## src/rtl/fetch_sequencer_pkg.sv

```systemverilog
// Shared constants and state encoding for the instruction-fetch sequencer.
package fetch_sequencer_pkg;

    localparam int unsigned DEF_ADDR_SIZE = 32;
    localparam int unsigned DEF_WORD_LEN  = 32;
    localparam logic [31:0] DEF_RESET_PC  = 32'h8000_0000;

    // FETCH: idle, WAIT: response wanted, DRAIN: response stale
    typedef enum logic [1:0] {
        S_FETCH = 2'd0,
        S_WAIT  = 2'd1,
        S_DRAIN = 2'd2
    } fetch_state_t;

endpackage

```

## src/rtl/fetch_sequencer_if.sv

```systemverilog
// Instruction-memory request/response port plus the decode-side valid/ready output.
interface fetch_sequencer_if
    import fetch_sequencer_pkg::*;
#(
    parameter int unsigned ADDR_SIZE = DEF_ADDR_SIZE,
    parameter int unsigned WORD_LEN  = DEF_WORD_LEN
);
    logic                 imem_req_valid;
    logic [ADDR_SIZE-1:0] imem_req_addr;
    logic                 imem_req_ready;
    logic                 imem_rsp_valid;
    logic [WORD_LEN-1:0]  imem_rsp_data;
    logic                 inst_valid;
    logic [WORD_LEN-1:0]  inst_data;
    logic [ADDR_SIZE-1:0] inst_pc;
    logic                 inst_ready;

    // Fetch side: issues requests, presents instructions
    modport master (
        output imem_req_valid, imem_req_addr,
        input  imem_req_ready, imem_rsp_valid, imem_rsp_data,
        output inst_valid, inst_data, inst_pc,
        input  inst_ready
    );

    // Environment side: memory and decode
    modport slave (
        input  imem_req_valid, imem_req_addr,
        output imem_req_ready, imem_rsp_valid, imem_rsp_data,
        input  inst_valid, inst_data, inst_pc,
        output inst_ready
    );

endinterface

```

## src/rtl/fetch_sequencer_out_buf.sv

```systemverilog
// One-entry valid/ready output register holding a fetched instruction and its PC.
module fetch_out_buf
    import fetch_sequencer_pkg::*;
#(
    parameter int unsigned ADDR_SIZE = DEF_ADDR_SIZE,
    parameter int unsigned WORD_LEN  = DEF_WORD_LEN
) (
    input  logic                 clk,
    input  logic                 reset_n,
    input  logic                 clear,
    input  logic                 load,
    input  logic [WORD_LEN-1:0]  load_data,
    input  logic [ADDR_SIZE-1:0] load_pc,
    input  logic                 ready,
    output logic                 valid,
    output logic [WORD_LEN-1:0]  data,
    output logic [ADDR_SIZE-1:0] pc
);

    // Clear beats load, load beats consumption
    always_ff @(posedge clk or negedge reset_n) begin
        if (!reset_n) begin
            valid <= 1'b0;
            data  <= '0;
            pc    <= '0;
        end else if (clear) begin
            valid <= 1'b0;
        end else if (load) begin
            valid <= 1'b1;
            data  <= load_data;
            pc    <= load_pc;
        end else if (valid && ready) begin
            valid <= 1'b0;
        end
    end

endmodule

```

## src/rtl/fetch_sequencer.sv

```systemverilog
// Instruction-fetch controller: owns the PC, issues one fetch at a time,
// applies redirects and drops responses made stale by them.
module fetch_sequencer
    import fetch_sequencer_pkg::*;
#(
    parameter int unsigned          ADDR_SIZE = DEF_ADDR_SIZE,
    parameter int unsigned          WORD_LEN  = DEF_WORD_LEN,
    parameter logic [ADDR_SIZE-1:0] RESET_PC  = DEF_RESET_PC
) (
    input  logic                 clk,
    input  logic                 reset_n,
    input  logic                 stall_i,
    input  logic                 redirect_valid,
    input  logic [ADDR_SIZE-1:0] redirect_target,
    output logic                 flush_o,
    fetch_sequencer_if.master    bus
);

    localparam logic [ADDR_SIZE-1:0] ALIGN_MASK = {{(ADDR_SIZE-2){1'b1}}, 2'b00};

    fetch_state_t         state;
    logic [ADDR_SIZE-1:0] pc;
    logic [ADDR_SIZE-1:0] req_pc;
    logic                 issue;
    logic                 capture;

    // Issue only when idle, unblocked, and the output slot is free or draining;
    // gated by reset so no request shows while reset is held.
    always_comb begin
        issue   = reset_n && (state == S_FETCH) && !stall_i && !redirect_valid
                  && (!bus.inst_valid || bus.inst_ready);
        capture = (state == S_WAIT) && bus.imem_rsp_valid && !redirect_valid;
    end

    assign bus.imem_req_valid = issue;
    assign bus.imem_req_addr  = pc;

    // Fetch FSM, PC and flush pulse; redirect takes priority in every state
    always_ff @(posedge clk or negedge reset_n) begin
        if (!reset_n) begin
            state   <= S_FETCH;
            pc      <= RESET_PC;
            req_pc  <= RESET_PC;
            flush_o <= 1'b0;
        end else begin
            flush_o <= redirect_valid;
            if (redirect_valid) begin
                pc <= redirect_target & ALIGN_MASK;
                // An outstanding fetch without its response yet must be drained
                unique case (state)
                    S_WAIT, S_DRAIN: state <= bus.imem_rsp_valid ? S_FETCH : S_DRAIN;
                    default:         state <= S_FETCH;
                endcase
            end else begin
                unique case (state)
                    S_FETCH: begin
                        if (issue && bus.imem_req_ready) begin
                            req_pc <= pc;
                            pc     <= pc + ADDR_SIZE'(4);
                            state  <= S_WAIT;
                        end
                    end
                    S_WAIT, S_DRAIN: begin
                        if (bus.imem_rsp_valid) state <= S_FETCH;
                    end
                    default: state <= S_FETCH;
                endcase
            end
        end
    end

    fetch_out_buf #(
        .ADDR_SIZE (ADDR_SIZE),
        .WORD_LEN  (WORD_LEN)
    ) u_out_buf (
        .clk       (clk),
        .reset_n   (reset_n),
        .clear     (redirect_valid),
        .load      (capture),
        .load_data (bus.imem_rsp_data),
        .load_pc   (req_pc),
        .ready     (bus.inst_ready),
        .valid     (bus.inst_valid),
        .data      (bus.inst_data),
        .pc        (bus.inst_pc)
    );

endmodule

```

## src/flat_wrapper.sv

```systemverilog
// flat-port wrapper written by rule: the top's interface ports become plain ports
module fetch_sequencer_flat import fetch_sequencer_pkg::*;
#(
    parameter int unsigned          ADDR_SIZE = DEF_ADDR_SIZE,
    parameter int unsigned          WORD_LEN  = DEF_WORD_LEN,
    parameter logic [ADDR_SIZE-1:0] RESET_PC  = DEF_RESET_PC
)
  (clk, reset_n, stall_i, redirect_valid, redirect_target, flush_o, bus_imem_req_valid, bus_imem_req_addr, bus_imem_req_ready, bus_imem_rsp_valid, bus_imem_rsp_data, bus_inst_valid, bus_inst_data, bus_inst_pc, bus_inst_ready);
  fetch_sequencer_if #(.ADDR_SIZE(ADDR_SIZE), .WORD_LEN(WORD_LEN)) bus_i ();
  input  logic clk;
  input  logic reset_n;
  input  logic stall_i;
  input  logic redirect_valid;
  input  logic [ADDR_SIZE-1:0] redirect_target;
  output logic flush_o;
  output wire logic [$bits(bus_i.imem_req_valid)-1:0] bus_imem_req_valid;
  output wire logic [$bits(bus_i.imem_req_addr)-1:0] bus_imem_req_addr;
  input wire logic [$bits(bus_i.imem_req_ready)-1:0] bus_imem_req_ready;
  input wire logic [$bits(bus_i.imem_rsp_valid)-1:0] bus_imem_rsp_valid;
  input wire logic [$bits(bus_i.imem_rsp_data)-1:0] bus_imem_rsp_data;
  output wire logic [$bits(bus_i.inst_valid)-1:0] bus_inst_valid;
  output wire logic [$bits(bus_i.inst_data)-1:0] bus_inst_data;
  output wire logic [$bits(bus_i.inst_pc)-1:0] bus_inst_pc;
  input wire logic [$bits(bus_i.inst_ready)-1:0] bus_inst_ready;
  assign bus_imem_req_valid = bus_i.imem_req_valid;
  assign bus_imem_req_addr = bus_i.imem_req_addr;
  assign bus_i.imem_req_ready = bus_imem_req_ready;
  assign bus_i.imem_rsp_valid = bus_imem_rsp_valid;
  assign bus_i.imem_rsp_data = bus_imem_rsp_data;
  assign bus_inst_valid = bus_i.inst_valid;
  assign bus_inst_data = bus_i.inst_data;
  assign bus_inst_pc = bus_i.inst_pc;
  assign bus_i.inst_ready = bus_inst_ready;
  fetch_sequencer #(.ADDR_SIZE(ADDR_SIZE), .WORD_LEN(WORD_LEN), .RESET_PC(RESET_PC)) u_core (.clk(clk), .reset_n(reset_n), .stall_i(stall_i), .redirect_valid(redirect_valid), .redirect_target(redirect_target), .flush_o(flush_o), .bus(bus_i));
endmodule
```

## config.mk

```make
export PLATFORM = asap7
export DESIGN_NAME = fetch_sequencer_flat
export DESIGN_NICKNAME = d
export VERILOG_FILES = /design/src/rtl/fetch_sequencer_pkg.sv /design/src/rtl/fetch_sequencer_if.sv /design/src/rtl/fetch_sequencer_out_buf.sv /design/src/rtl/fetch_sequencer.sv /design/src/flat_wrapper.sv
export SDC_FILE = /design/constraint.sdc
export NUM_CORES = 1
export LEC_CHECK = 0
export ABC_AREA = 1
export BUFFER_PORTS_ARGS = -buffer_cell BUFx4_ASAP7_75t_R
export CAP_MARGIN = 20
export CORE_AREA = 1 1 13.9 14.1
export CORNER = BC
export DETAILED_ROUTE_END_ITERATION = 8
export DIE_AREA = 0 0 14.9 15.1
export PLACE_DENSITY = 0.9
export SLEW_MARGIN = 20
export SYNTH_ARGS = -nofsm -noshare
export SYNTH_HDL_FRONTEND = slang
export SYNTH_SLANG_ARGS = --single-unit
```

## constraint.sdc

```tcl
# times in ps, capacitances in fF
create_clock -name clk -period 381 [get_ports clk]
set_clock_uncertainty 5 [all_clocks]
set_input_delay 76.2 -clock clk [delete_from_list [all_inputs] [get_ports clk]]
set_output_delay 76.2 -clock clk [all_outputs]
set_load 5 [all_outputs]
```

==> impl_metrics.csv, run 1 <==
group,metric,value,unit
route,drtIter0Drc,209,
global_routing,grt_start_max_net_pins,126,
outcome,run_status,"finished, final reports clean",
setup_path,cp_common_cell,"BUFx4",
synth,synth_cells,692,
floorplan,initial_core_util,58.7,%
clock_tree,clock_root_buffer,"BUFx4",
clock_tree,cts_tree,"built",
sta,final_min_period_over_clock_period,70.9,%
clock_tree,postCtsSetupBuffers,0,
setup_path,crit_path_end_kind,"output port",
route,viasPerCell,6.41,
global_routing,first_global_vias,6439,
setup_path,worst_path_max_delay_cell,"BUFx4",
final_layout,most_used_cells_in_the_layout_excluding_fill_and_tap_cells,"BUFx4, DFFASRHQNx1, TIEHIx1, NOR2x1, INVx1",
floorplan,io-pin-count,170,
power,vdd_ir_drop_max,5020,uV
setup_path,cp-start-kind,"primary input",
clock_tree,worstSkewPairLatency,61,ps
final_layout,area.growth.synth_to_final,28.4,%
place,post_dp_cell_area,120,um2
worst_hold_path,holdCritPathClass,"in -> async",
power,power_density,14600,mW/mm2
place,finalWeightedCongestion,0.565,
setup_path,worstPathCellList,"BUFx4 > INVx3 > NAND2x2 > NOR2x2 > BUFx4",
global_routing,grt.overflow.total,0,
setup_path,worst_ep_arrival_time,189,ps
sta,fin_crit,270,ps
sta,report.final.hold_viol_count,0,
setup_path,critical_path_required,300,ps
synth,synth-seq-area-share,48.9,%
final_layout,n_antenna_cell,0,
clock_tree,htreeDepth,4,
route,firstDrtPassIters,4,
sta,unrepaired_setup_endpoints_after_global_routing,"false",
synth,synth.avg_cell_area,0.141,um2
power,static_leakage_power,59.6,nW
power,power.clock.fraction,30.3,%
route,drt_wl_total,1.98,mm
final_layout,nets,1045,
route,drtAntennaViolNets,0,
sta,final.setup.tns,0,ps
global_routing,global_route.usage.total,11.1,%
clock_tree,cts_inserted_buffers,17,
power,combPwrFrac,34.5,%
synth,ys_ff_latch,126,
synth,synth-main-ff-cell,"DFFASRHQNx1",
clock_tree,sinks_on_the_clock_net,126,
route,drc,0,
power,intPower,1.22,mW
power,power.sequential.fraction,35.2,%
final_layout,layout_commonest_cell,"BUFx4",
clock_tree,clk_pin_slew_worst_paths,10,ps
setup_path,critPathKind,"in -> out",
setup_path,critical_path.max_stage_delay,37,ps
sta,fmax,3700,MHz
global_routing,grt_first_pass_wirelength,3.20,mm
setup_path,critical_path_peak_fanout,35,
place,placement.io_buffers,163,
power,net-switching-power,610,uW
synth,synth_warnings,1,
final_layout,fill_cells,814,
synth,async_flop_share,100,%
floorplan,area_of_the_die,225,um2
clock_tree,postCtsResizedCells,0,
clock_tree,cts_max_path_buffers,2,
clock_tree,ctsHoldBuffers,0,
final_layout,layout_cell_share_with_drive_strength_beyond_1,27.2,%
floorplan,row_count,48,
route,post_drt_wl_per_cell,1.83,um
job,max_cap_violations,0,
floorplan,core_area,167,um2
sta,finalSetupViolations,0,
sta,worst-slew-pin-transition,315,ps
synth,synth.lib_cells_used.distinct,32,
final_layout,final_cell_area,126,um2
floorplan,die_h,15.1,um
sta,max_slew_margin,1.42,%
synth,syn-cell-area,97.7,um2
power,switching_share,33.3,%
final_layout,layout.core_utilization,75.4,%
floorplan,fp.dieW,14.9,um
place,place.detailed.hpwl,1.47,mm
sta,final_max_slew_viol_count,0,
route,detailroute.via_count,6927,
power by group through the flow:
| stage | Sequential, mW | Clock [mW] | Combinational [mW] |
|---|---|---|---|
| detailed placement | 0.652 | 0 | 0.630 |
| CTS | 0.644 | 0.559 | 0.633 |
| floorplan | 0.643 | 0 | 0.419 |
| global route | 0.650 | 0.576 | 0.655 |
| finish | 0.645 | 0.555 | 0.631 |
| global placement | 0.650 | 0 | 0.625 |
worst max-delay path: cells and delay by family:
kind,cells,cell delay [ps]
buf+inv,3,80
simple gates,2,28
sequential cells by signal, indices dropped and copies added (netlist names):
name	count
u_core.state	2
u_core.u_out_buf.data	32
u_core.u_out_buf.pc	30
u_core.req_pc	30
u_core.flush_o	1
u_core.bus.imem_req_addr	30
u_core.u_out_buf.valid	1
logic make-up after synthesis:
family / synth area share, %
other cells: 0.0895
compound gates: 17.3
buf+inv: 8.25
flops: 48.9
simple gates: 23.8
xor+xnor: 1.66
cell usage after synthesis (2+ instances only):
master,instances,area [um2]
DFFASRHQNx1,126,47.8
NOR2x1,108,9.45
INVx1,102,4.46
NAND2x1,74,6.47
AO21x1,65,5.69
AND3x1,33,2.89
OAI21x1,33,3.85
AO21x2,30,3.06
BUFx2,21,1.53
AOI21x1,18,2.10
AND2x2,15,1.31
AOI22x1,12,1.75
NAND3x1,10,1.60
BUFx6f,8,1.17
XOR2x2,8,1.28
BUFx3,4,0.350
NAND2x2,4,0.583
BUFx4f,3,0.350
NOR2x2,3,0.437
INVx3,2,0.146
OR4x1,2,0.204
routing by layer:
| metal | routed length, um | global-route usage, % | up-vias |
|---|---|---|---|
| M4 | 211 | 3.78 | 113 |
| M5 | 104 | 3.99 | 0 |
| M2 | 714 | 24.8 | 3706 |
| M6 | 0 | 0 | 0 |
| M1 | - | - | 2602 |
| M7 | 0 | 0 | - |
| M3 | 951 | 22.0 | 506 |
per-stage QoR:
| step | hold WS [ps] | cells | worst slack [ps] | power (mW) |
|---|---|---|---|---|
| after floorplan | 44.7 | 820 | 167 | 1.06 |
| after global placement | 42.5 | 1051 | 98.2 | 1.27 |
| after detailed placement | 42.5 | 1051 | 96.4 | 1.28 |
| after CTS | 5.65 | 1081 | 109 | 1.84 |
| after global routing | 3.07 | 1081 | 104 | 1.88 |
| final | 6.92 | 1081 | 111 | 1.83 |
worst paths after layout:
check / startpoint / slack, ps / cells past startpoint / end
worst max-delay path: redirect_valid / 111 / 5 / bus_imem_req_valid
worst min-delay path: reset_n / 7 / 1 / u_core.bus.imem_req_addr[28]
worst max register to register: u_core.state[0] / 154 / 8 / u_core.req_pc[26]
worst min register to register: u_core.u_out_buf.data[15] / 43 / 2 / u_core.u_out_buf.data[15]
max in group asynchronous: reset_n / 232 / 2 / u_core.u_out_buf.pc[14]
min in group clk: redirect_target[7] / 28 / 3 / u_core.bus.imem_req_addr[7]
final cells by class:
type                       count  area, um2  area share, %
sequential                   126       47.8           38.0
clock inverter                 3      0.248          0.197
clock buffer                  27       4.99           3.97
tap                           96       2.80           2.23
tie                          130       5.69           4.53
multi-input combinational    423       41.9           33.4
timing repair buffer         171       17.5           13.9
inverter                     105       4.67           3.72
No activity file was read; power rests on OpenSTA's default activity.
==> run 2: changes to the inputs <==
--- a/config.mk
+++ b/config.mk
@@ -8,11 +8,11 @@
 export ABC_AREA = 1
 export BUFFER_PORTS_ARGS = -buffer_cell BUFx4_ASAP7_75t_R
 export CAP_MARGIN = 20
-export CORE_AREA = 1 1 13.9 14.1
+export CORE_AREA = 1 1 15.1 15.3
 export CORNER = BC
 export DETAILED_ROUTE_END_ITERATION = 8
-export DIE_AREA = 0 0 14.9 15.1
-export PLACE_DENSITY = 0.9
+export DIE_AREA = 0 0 16.1 16.3
+export PLACE_DENSITY = 0.81
 export SLEW_MARGIN = 20
 export SYNTH_ARGS = -nofsm -noshare
 export SYNTH_HDL_FRONTEND = slang
==> constraint.sdc (replaced) <==
# times in ps, capacitances in fF
create_clock -name clk -period 227 [get_ports clk]
set_clock_uncertainty 5 [all_clocks]
set_input_delay 45.4 -clock clk [delete_from_list [all_inputs] [get_ports clk]]
set_output_delay 45.4 -clock clk [all_outputs]
set_load 5 [all_outputs]
==> impl_metrics.csv, run 2 (synthesis results as in run 1) <==
group,metric,value,unit
route,drt-m2-wl,772,um
final_layout,fill_cells,1058,
place,placement.io_buffers,163,
global_routing,grt_start_max_net_pins,103,
worst_hold_path,holdCritPathClass,"in -> reg",
route,detailroute.via_count,7039,
job,max_cap_violations,0,
final_layout,nets,1074,
final_layout,layout_cell_share_with_drive_strength_beyond_1,29.8,%
setup_path,crit_path_end_kind,"output port",
route,top_layer_used,"M5",
worst_hold_path,min_delay_worst_endpoint,"u_core.bus.imem_req_addr[29]",
sta,fmax,4540,MHz
global_routing,global_route.usage.total,9.80,%
setup_path,rr_startpoint,"u_core.bus.imem_req_addr[2]",
global_routing,grt.overflow.total,0,
route,drtAntennaViolNets,0,
route,drc,0,
setup_path,r2r_worst_path_depth,7,
final_layout,final_cell_area,128,um2
clock_tree,cts_inserted_buffers,17,
floorplan,row_count,52,
global_routing,grt_first_pass_wirelength,3.29,mm
place,place.detailed.hpwl,1.54,mm
sta,final_min_period_over_clock_period,97.0,%
setup_path,ff2ff_setup_slack,25,ps
sta,max_slew_margin,39.1,%
route,drtIter0Drc,146,
place,post_dp_cell_area,121,um2
clock_tree,cts_tree,"built",
final_layout,top_register,"u_core.u_out_buf.data",
sta,report.final.hold_viol_count,0,
clock_tree,clock_root_buffer,"BUFx4",
sta,final.setup.tns,0,ps
final_layout,layout.core_utilization,65.1,%
setup_path,critPathKind,"reg -> out",
power,vdd_ir_drop_max,6840,uV
floorplan,io-pin-count,170,
floorplan,initial_core_util,49.6,%
place,place.detailed.instances,1064,
final_layout,area.growth.synth_to_final,31.3,%
outcome,run_status,"finished, final reports clean",
clock_tree,clk_pin_slew_worst_paths,12,ps
global_routing,first_global_vias,6624,
setup_path,cp-start-kind,"register",
route,dr_wl_m3,1.02,mm
sta,finalSetupViolations,0,
route,drt_wl_total,2.07,mm
power,power_density,23800,mW/mm2
sta,fin_crit,220,ps
clock_tree,htreeDepth,4,
clock_tree,sinks_on_the_clock_net,126,
final_layout,layout_commonest_cell,"BUFx4",
route,post_drt_wl_per_cell,1.85,um
setup_path,critical_path_peak_fanout,3,
final_layout,max_ffs_per_register,32,
place,finalWeightedCongestion,0.542,
final_layout,finish.cell_count_without_fillers,1119,
route,firstDrtPassIters,3,
setup_path,critical_path_required,177,ps
sta,final_max_slew_viol_count,0,
worst_hold_path,hold_path_start,"redirect_target[29]",
setup_path,worst_ep_arrival_time,170,ps
floorplan,fp.dieW,16.1,um
floorplan,core_area,197,um2
clock_tree,worstSkewPairLatency,62,ps
final_layout,most_used_cells_in_the_layout_excluding_fill_and_tap_cells,"BUFx4, DFFASRHQNx1, TIEHIx1, NOR2x1, INVx1",
worst_hold_path,min_path_cells,4,
final_layout,n_antenna_cell,0,
route,viasPerCell,6.29,
power,design_power_total,3.05,mW
setup_path,regToRegEndpoint,"u_core.bus.imem_req_addr[18]",
floorplan,area_of_the_die,262,um2
sta,worst-slew-pin-transition,195,ps
route,m4RoutedLength,179,um
sta,unrepaired_setup_endpoints_after_global_routing,"false",
power,static_leakage_power,61.8,nW
clock_tree,cts_max_path_buffers,2,
floorplan,die_h,16.3,um
[run 2: per-stage QoR]
step,hold slack [ps],setup WS [ps]
final,6.07,6.84
after CTS,0.691,0.0559
after detailed placement,42.7,21.3
after global placement,42.4,22.4
after floorplan,14.6,39.6
after global routing,2.21,0.665
[run 2: timing repair]
action                     in CTS  in global routing
setup buffers                   2                  2
hold buffers                   18                  2
pin swaps                       1                  1
resized for setup               1                  6
hold endpoints to repair       17                  2
gates cloned                    0                  0
setup endpoints to repair       1                  6
[run 2: routing by layer]
layer  GRT usage [%]  vias to the layer above
M5              3.30                        0
M1                 -                     2661
M6                 0                        0
M2              22.3                     3869
M3              19.8                      409
M4              2.68                      100
M7                 0                        -
[run 2: where the power goes]
part / total [mW] / switching (mW) / internal, mW
registers: 1.08 / 0.118 / 0.959
clock network: 0.901 / 0.376 / 0.525
logic: 1.07 / 0.581 / 0.490
[run 2: worst max path at each step]
stage                          startpoint            endpoint  slack [ps]  cells after the start
after floorplan           u_core.state[0]   u_core.req_pc[10]          40                      8
after global placement            reset_n    u_core.req_pc[6]          22                     10
after detailed placement          reset_n    u_core.req_pc[8]          21                     10
after CTS                 u_core.state[1]  bus_imem_req_valid        0.06                      4
after global routing      u_core.state[1]  bus_imem_req_valid         0.7                      4
final                     u_core.state[1]  bus_imem_req_valid           7                      4
[run 2: critical path, cell delays in order, from the launching register on]
cell	delay, ps
DFFASRHQNx1	46
AND2x4	21
NAND2x2	8
NOR2x2	14
BUFx6f	17
[run 2: final cells by class]
type	count	area, um2	area share [%]
multi-input combinational	423	41.9	32.7
timing repair buffer	200	20.0	15.6
clock inverter	11	1.20	0.932
clock buffer	20	4.01	3.12
inverter	105	4.72	3.68
tap	104	3.03	2.36
sequential	126	47.8	37.2
tie	130	5.69	4.43
==> run 3: changes to the inputs <==
--- a/config.mk
+++ b/config.mk
@@ -8,11 +8,11 @@
 export ABC_AREA = 1
 export BUFFER_PORTS_ARGS = -buffer_cell BUFx4_ASAP7_75t_R
 export CAP_MARGIN = 20
-export CORE_AREA = 1 1 15.1 15.3
+export CORE_AREA = 1 1 17.9 18.1
 export CORNER = BC
 export DETAILED_ROUTE_END_ITERATION = 8
-export DIE_AREA = 0 0 16.1 16.3
-export PLACE_DENSITY = 0.81
+export DIE_AREA = 0 0 18.9 19.1
+export PLACE_DENSITY = 0.61
 export SLEW_MARGIN = 20
 export SYNTH_ARGS = -nofsm -noshare
 export SYNTH_HDL_FRONTEND = slang
==> constraint.sdc (replaced) <==
# times in ps, capacitances in fF
create_clock -name clk -period 227 [get_ports clk]
set_clock_uncertainty 5 [all_clocks]
set_input_delay 11.35 -clock clk [delete_from_list [all_inputs] [get_ports clk]]
set_output_delay 11.35 -clock clk [all_outputs]
set_load 5 [all_outputs]
==> impl_metrics.csv, run 3 (synthesis results as in run 1) <==
group,metric,value,unit
setup_path,cp-start-kind,"register",
power,vdd_ir_drop_max,7980,uV
final_layout,max_ffs_per_register,32,
final_layout,top_register,"u_core.u_out_buf.data",
clock_tree,htreeDepth,4,
setup_path,worst_path_max_delay_cell,"DFFASRHQNx1",
setup_path,cp_common_cell,"NAND2x2",
sta,finalSetupViolations,0,
power,static_leakage_power,71.1,nW
final_layout,fill_cells,1542,
sta,final.setup.tns,0,ps
sta,unrepaired_setup_endpoints_after_global_routing,"false",
sta,max_slew_margin,50.5,%
clock_tree,postCtsSetupBuffers,0,
job,max_cap_violations,0,
route,detailroute.via_count,7835,
route,post_drt_wl_per_cell,1.76,um
place,finalWeightedCongestion,0.550,
clock_tree,clock_root_buffer,"BUFx4",
global_routing,first_global_vias,7668,
route,drtIter0Drc,153,
sta,worst-slew-pin-transition,158,ps
clock_tree,sinks_on_the_clock_net,126,
global_routing,grt_first_pass_wirelength,3.80,mm
floorplan,core_area,287,um2
final_layout,n_antenna_cell,0,
clock_tree,clk_pin_slew_worst_paths,11,ps
place,place.detailed.instances,1088,
floorplan,row_count,63,
setup_path,path_buf_inv,2,
place,placement.io_buffers,163,
final_layout,area.growth.synth_to_final,46.5,%
outcome,run_status,"finished, final reports clean",
final_layout,most_used_cells_in_the_layout_excluding_fill_and_tap_cells,"BUFx2, BUFx4, DFFASRHQNx1, TIEHIx1, NOR2x1",
setup_path,worst_ep_arrival_time,266,ps
floorplan,fp.dieW,18.9,um
setup_path,path_depth,8,
floorplan,die_h,19.1,um
clock_tree,cts_max_path_buffers,2,
setup_path,cell_family_with_most_cp_delay,"simple AND/OR/NAND/NOR gates",
sta,final_min_period_over_clock_period,97.2,%
final_layout,layout_commonest_cell,"BUFx2",
clock_tree,cts_tree,"built",
setup_path,critPathKind,"reg -> reg",
sta,fin_crit,221,ps
global_routing,global_route.usage.total,8.22,%
clock_tree,cts_inserted_buffers,17,
sta,report.final.hold_viol_count,0,
place,place.detailed.hpwl,1.65,mm
global_routing,grt_start_max_net_pins,69,
setup_path,critical_path_peak_fanout,21,
setup_path,worstPathCellList,"AND2x2 > NAND2x2 > NOR2x2 > NAND2x2 > BUFx4 > XOR2x2 > AOI21x1 > BUFx2",
floorplan,area_of_the_die,361,um2
sta,fmax,4530,MHz
route,viasPerCell,5.85,
route,drc,0,
sta,final_max_slew_viol_count,0,
final_layout,layout_cell_share_with_drive_strength_beyond_1,40.9,%
clock_tree,worstSkewPairLatency,63,ps
final_layout,finish.cell_count_without_fillers,1339,
global_routing,grt.overflow.total,0,
route,drt_wl_total,2.35,mm
floorplan,io-pin-count,170,
setup_path,crit_path_end_kind,"register",
route,drtAntennaViolNets,0,
final_layout,nets,1271,
power,design_power_total,3.15,mW
setup_path,r2r_worst_path_depth,8,
power,power_density,22000,mW/mm2
setup_path,critical_path_required,272,ps
route,firstDrtPassIters,4,
worst_hold_path,holdCritPathClass,"in -> reg",
setup_path,critical_path.max_stage_delay,52,ps
worst_hold_path,min_path_cells,4,
floorplan,initial_core_util,34.1,%
run 3: metal layers:
layer  vias up  global-route usage (%)  wire, um
M7           -                       0         0
M6           0                       0         0
M5           0                    2.60        97
M4          99                    2.43       183
M3         415                    17.0      1160
M2        4265                    18.1       906
M1        3056                       -         -
run 3: path summary, 6_finish.rpt:
check | slack [ps] | start | end
min in group asynchronous | 3 | reset_n | u_core.u_out_buf.pc[28]
setup reg to reg | 6 | u_core.state[0] | u_core.bus.imem_req_addr[2]
max in group asynchronous | 91 | reset_n | u_core.bus.imem_req_addr[31]
setup / recovery | 6 | u_core.state[0] | u_core.bus.imem_req_addr[2]
hold / removal | 3 | redirect_valid | u_core.flush_o
hold reg to reg | 43 | u_core.u_out_buf.pc[17] | u_core.u_out_buf.pc[17]
run 3: power by group:
part	switching, mW	internal (mW)	total (mW)
clock network	0.359	0.564	0.923
logic	0.601	0.545	1.15
registers	0.118	0.959	1.08
total	1.08	2.07	3.15
run 3: metrics by stage:
step / instance area (um2) / util, % / hold WS, ps / worst slack, ps
3_5_place_dp: 122 / 42.6 / 8.41 / 16.8
2_1_floorplan: 103 / - / -19.4 / 39.6
5_1_grt: 143 / 49.9 / 0.769 / 0.0683
4_1_cts: 143 / 49.9 / 1.25 / 3.37
3_3_place_gp: 122 / 42.6 / 8.38 / 18.2
6_report: 143 / 49.9 / 2.97 / 6.29
run 3: final cells by class:
class                   count  area [um2]  area share (%)
repair buffers            397        34.3            24.0
inverters                 105        4.67            3.26
flip-flops and latches    126        47.8            33.4
clock inverters             8       0.642           0.448
clock buffers              24        4.51            3.15
well taps                 126        3.67            2.57
tie cells                 130        5.69            3.97
multi-input cells         423        41.9            29.3
run 3: worst reg2reg max path: stages (launching register included):
cell and delay [ps]:
DFFASRHQNx1 52, AND2x2 25, NAND2x2 10, NOR2x2 13
NAND2x2 12, BUFx4 37, XOR2x2 33, AOI21x1 8
BUFx2 13
run 3: timing repair:
item | in CTS | in global routing
gates resized for setup | 0 | 4
hold buffers | 219 | 0
endpoints found under the hold margin | 120 | 0
endpoints found under the setup margin | 0 | 7
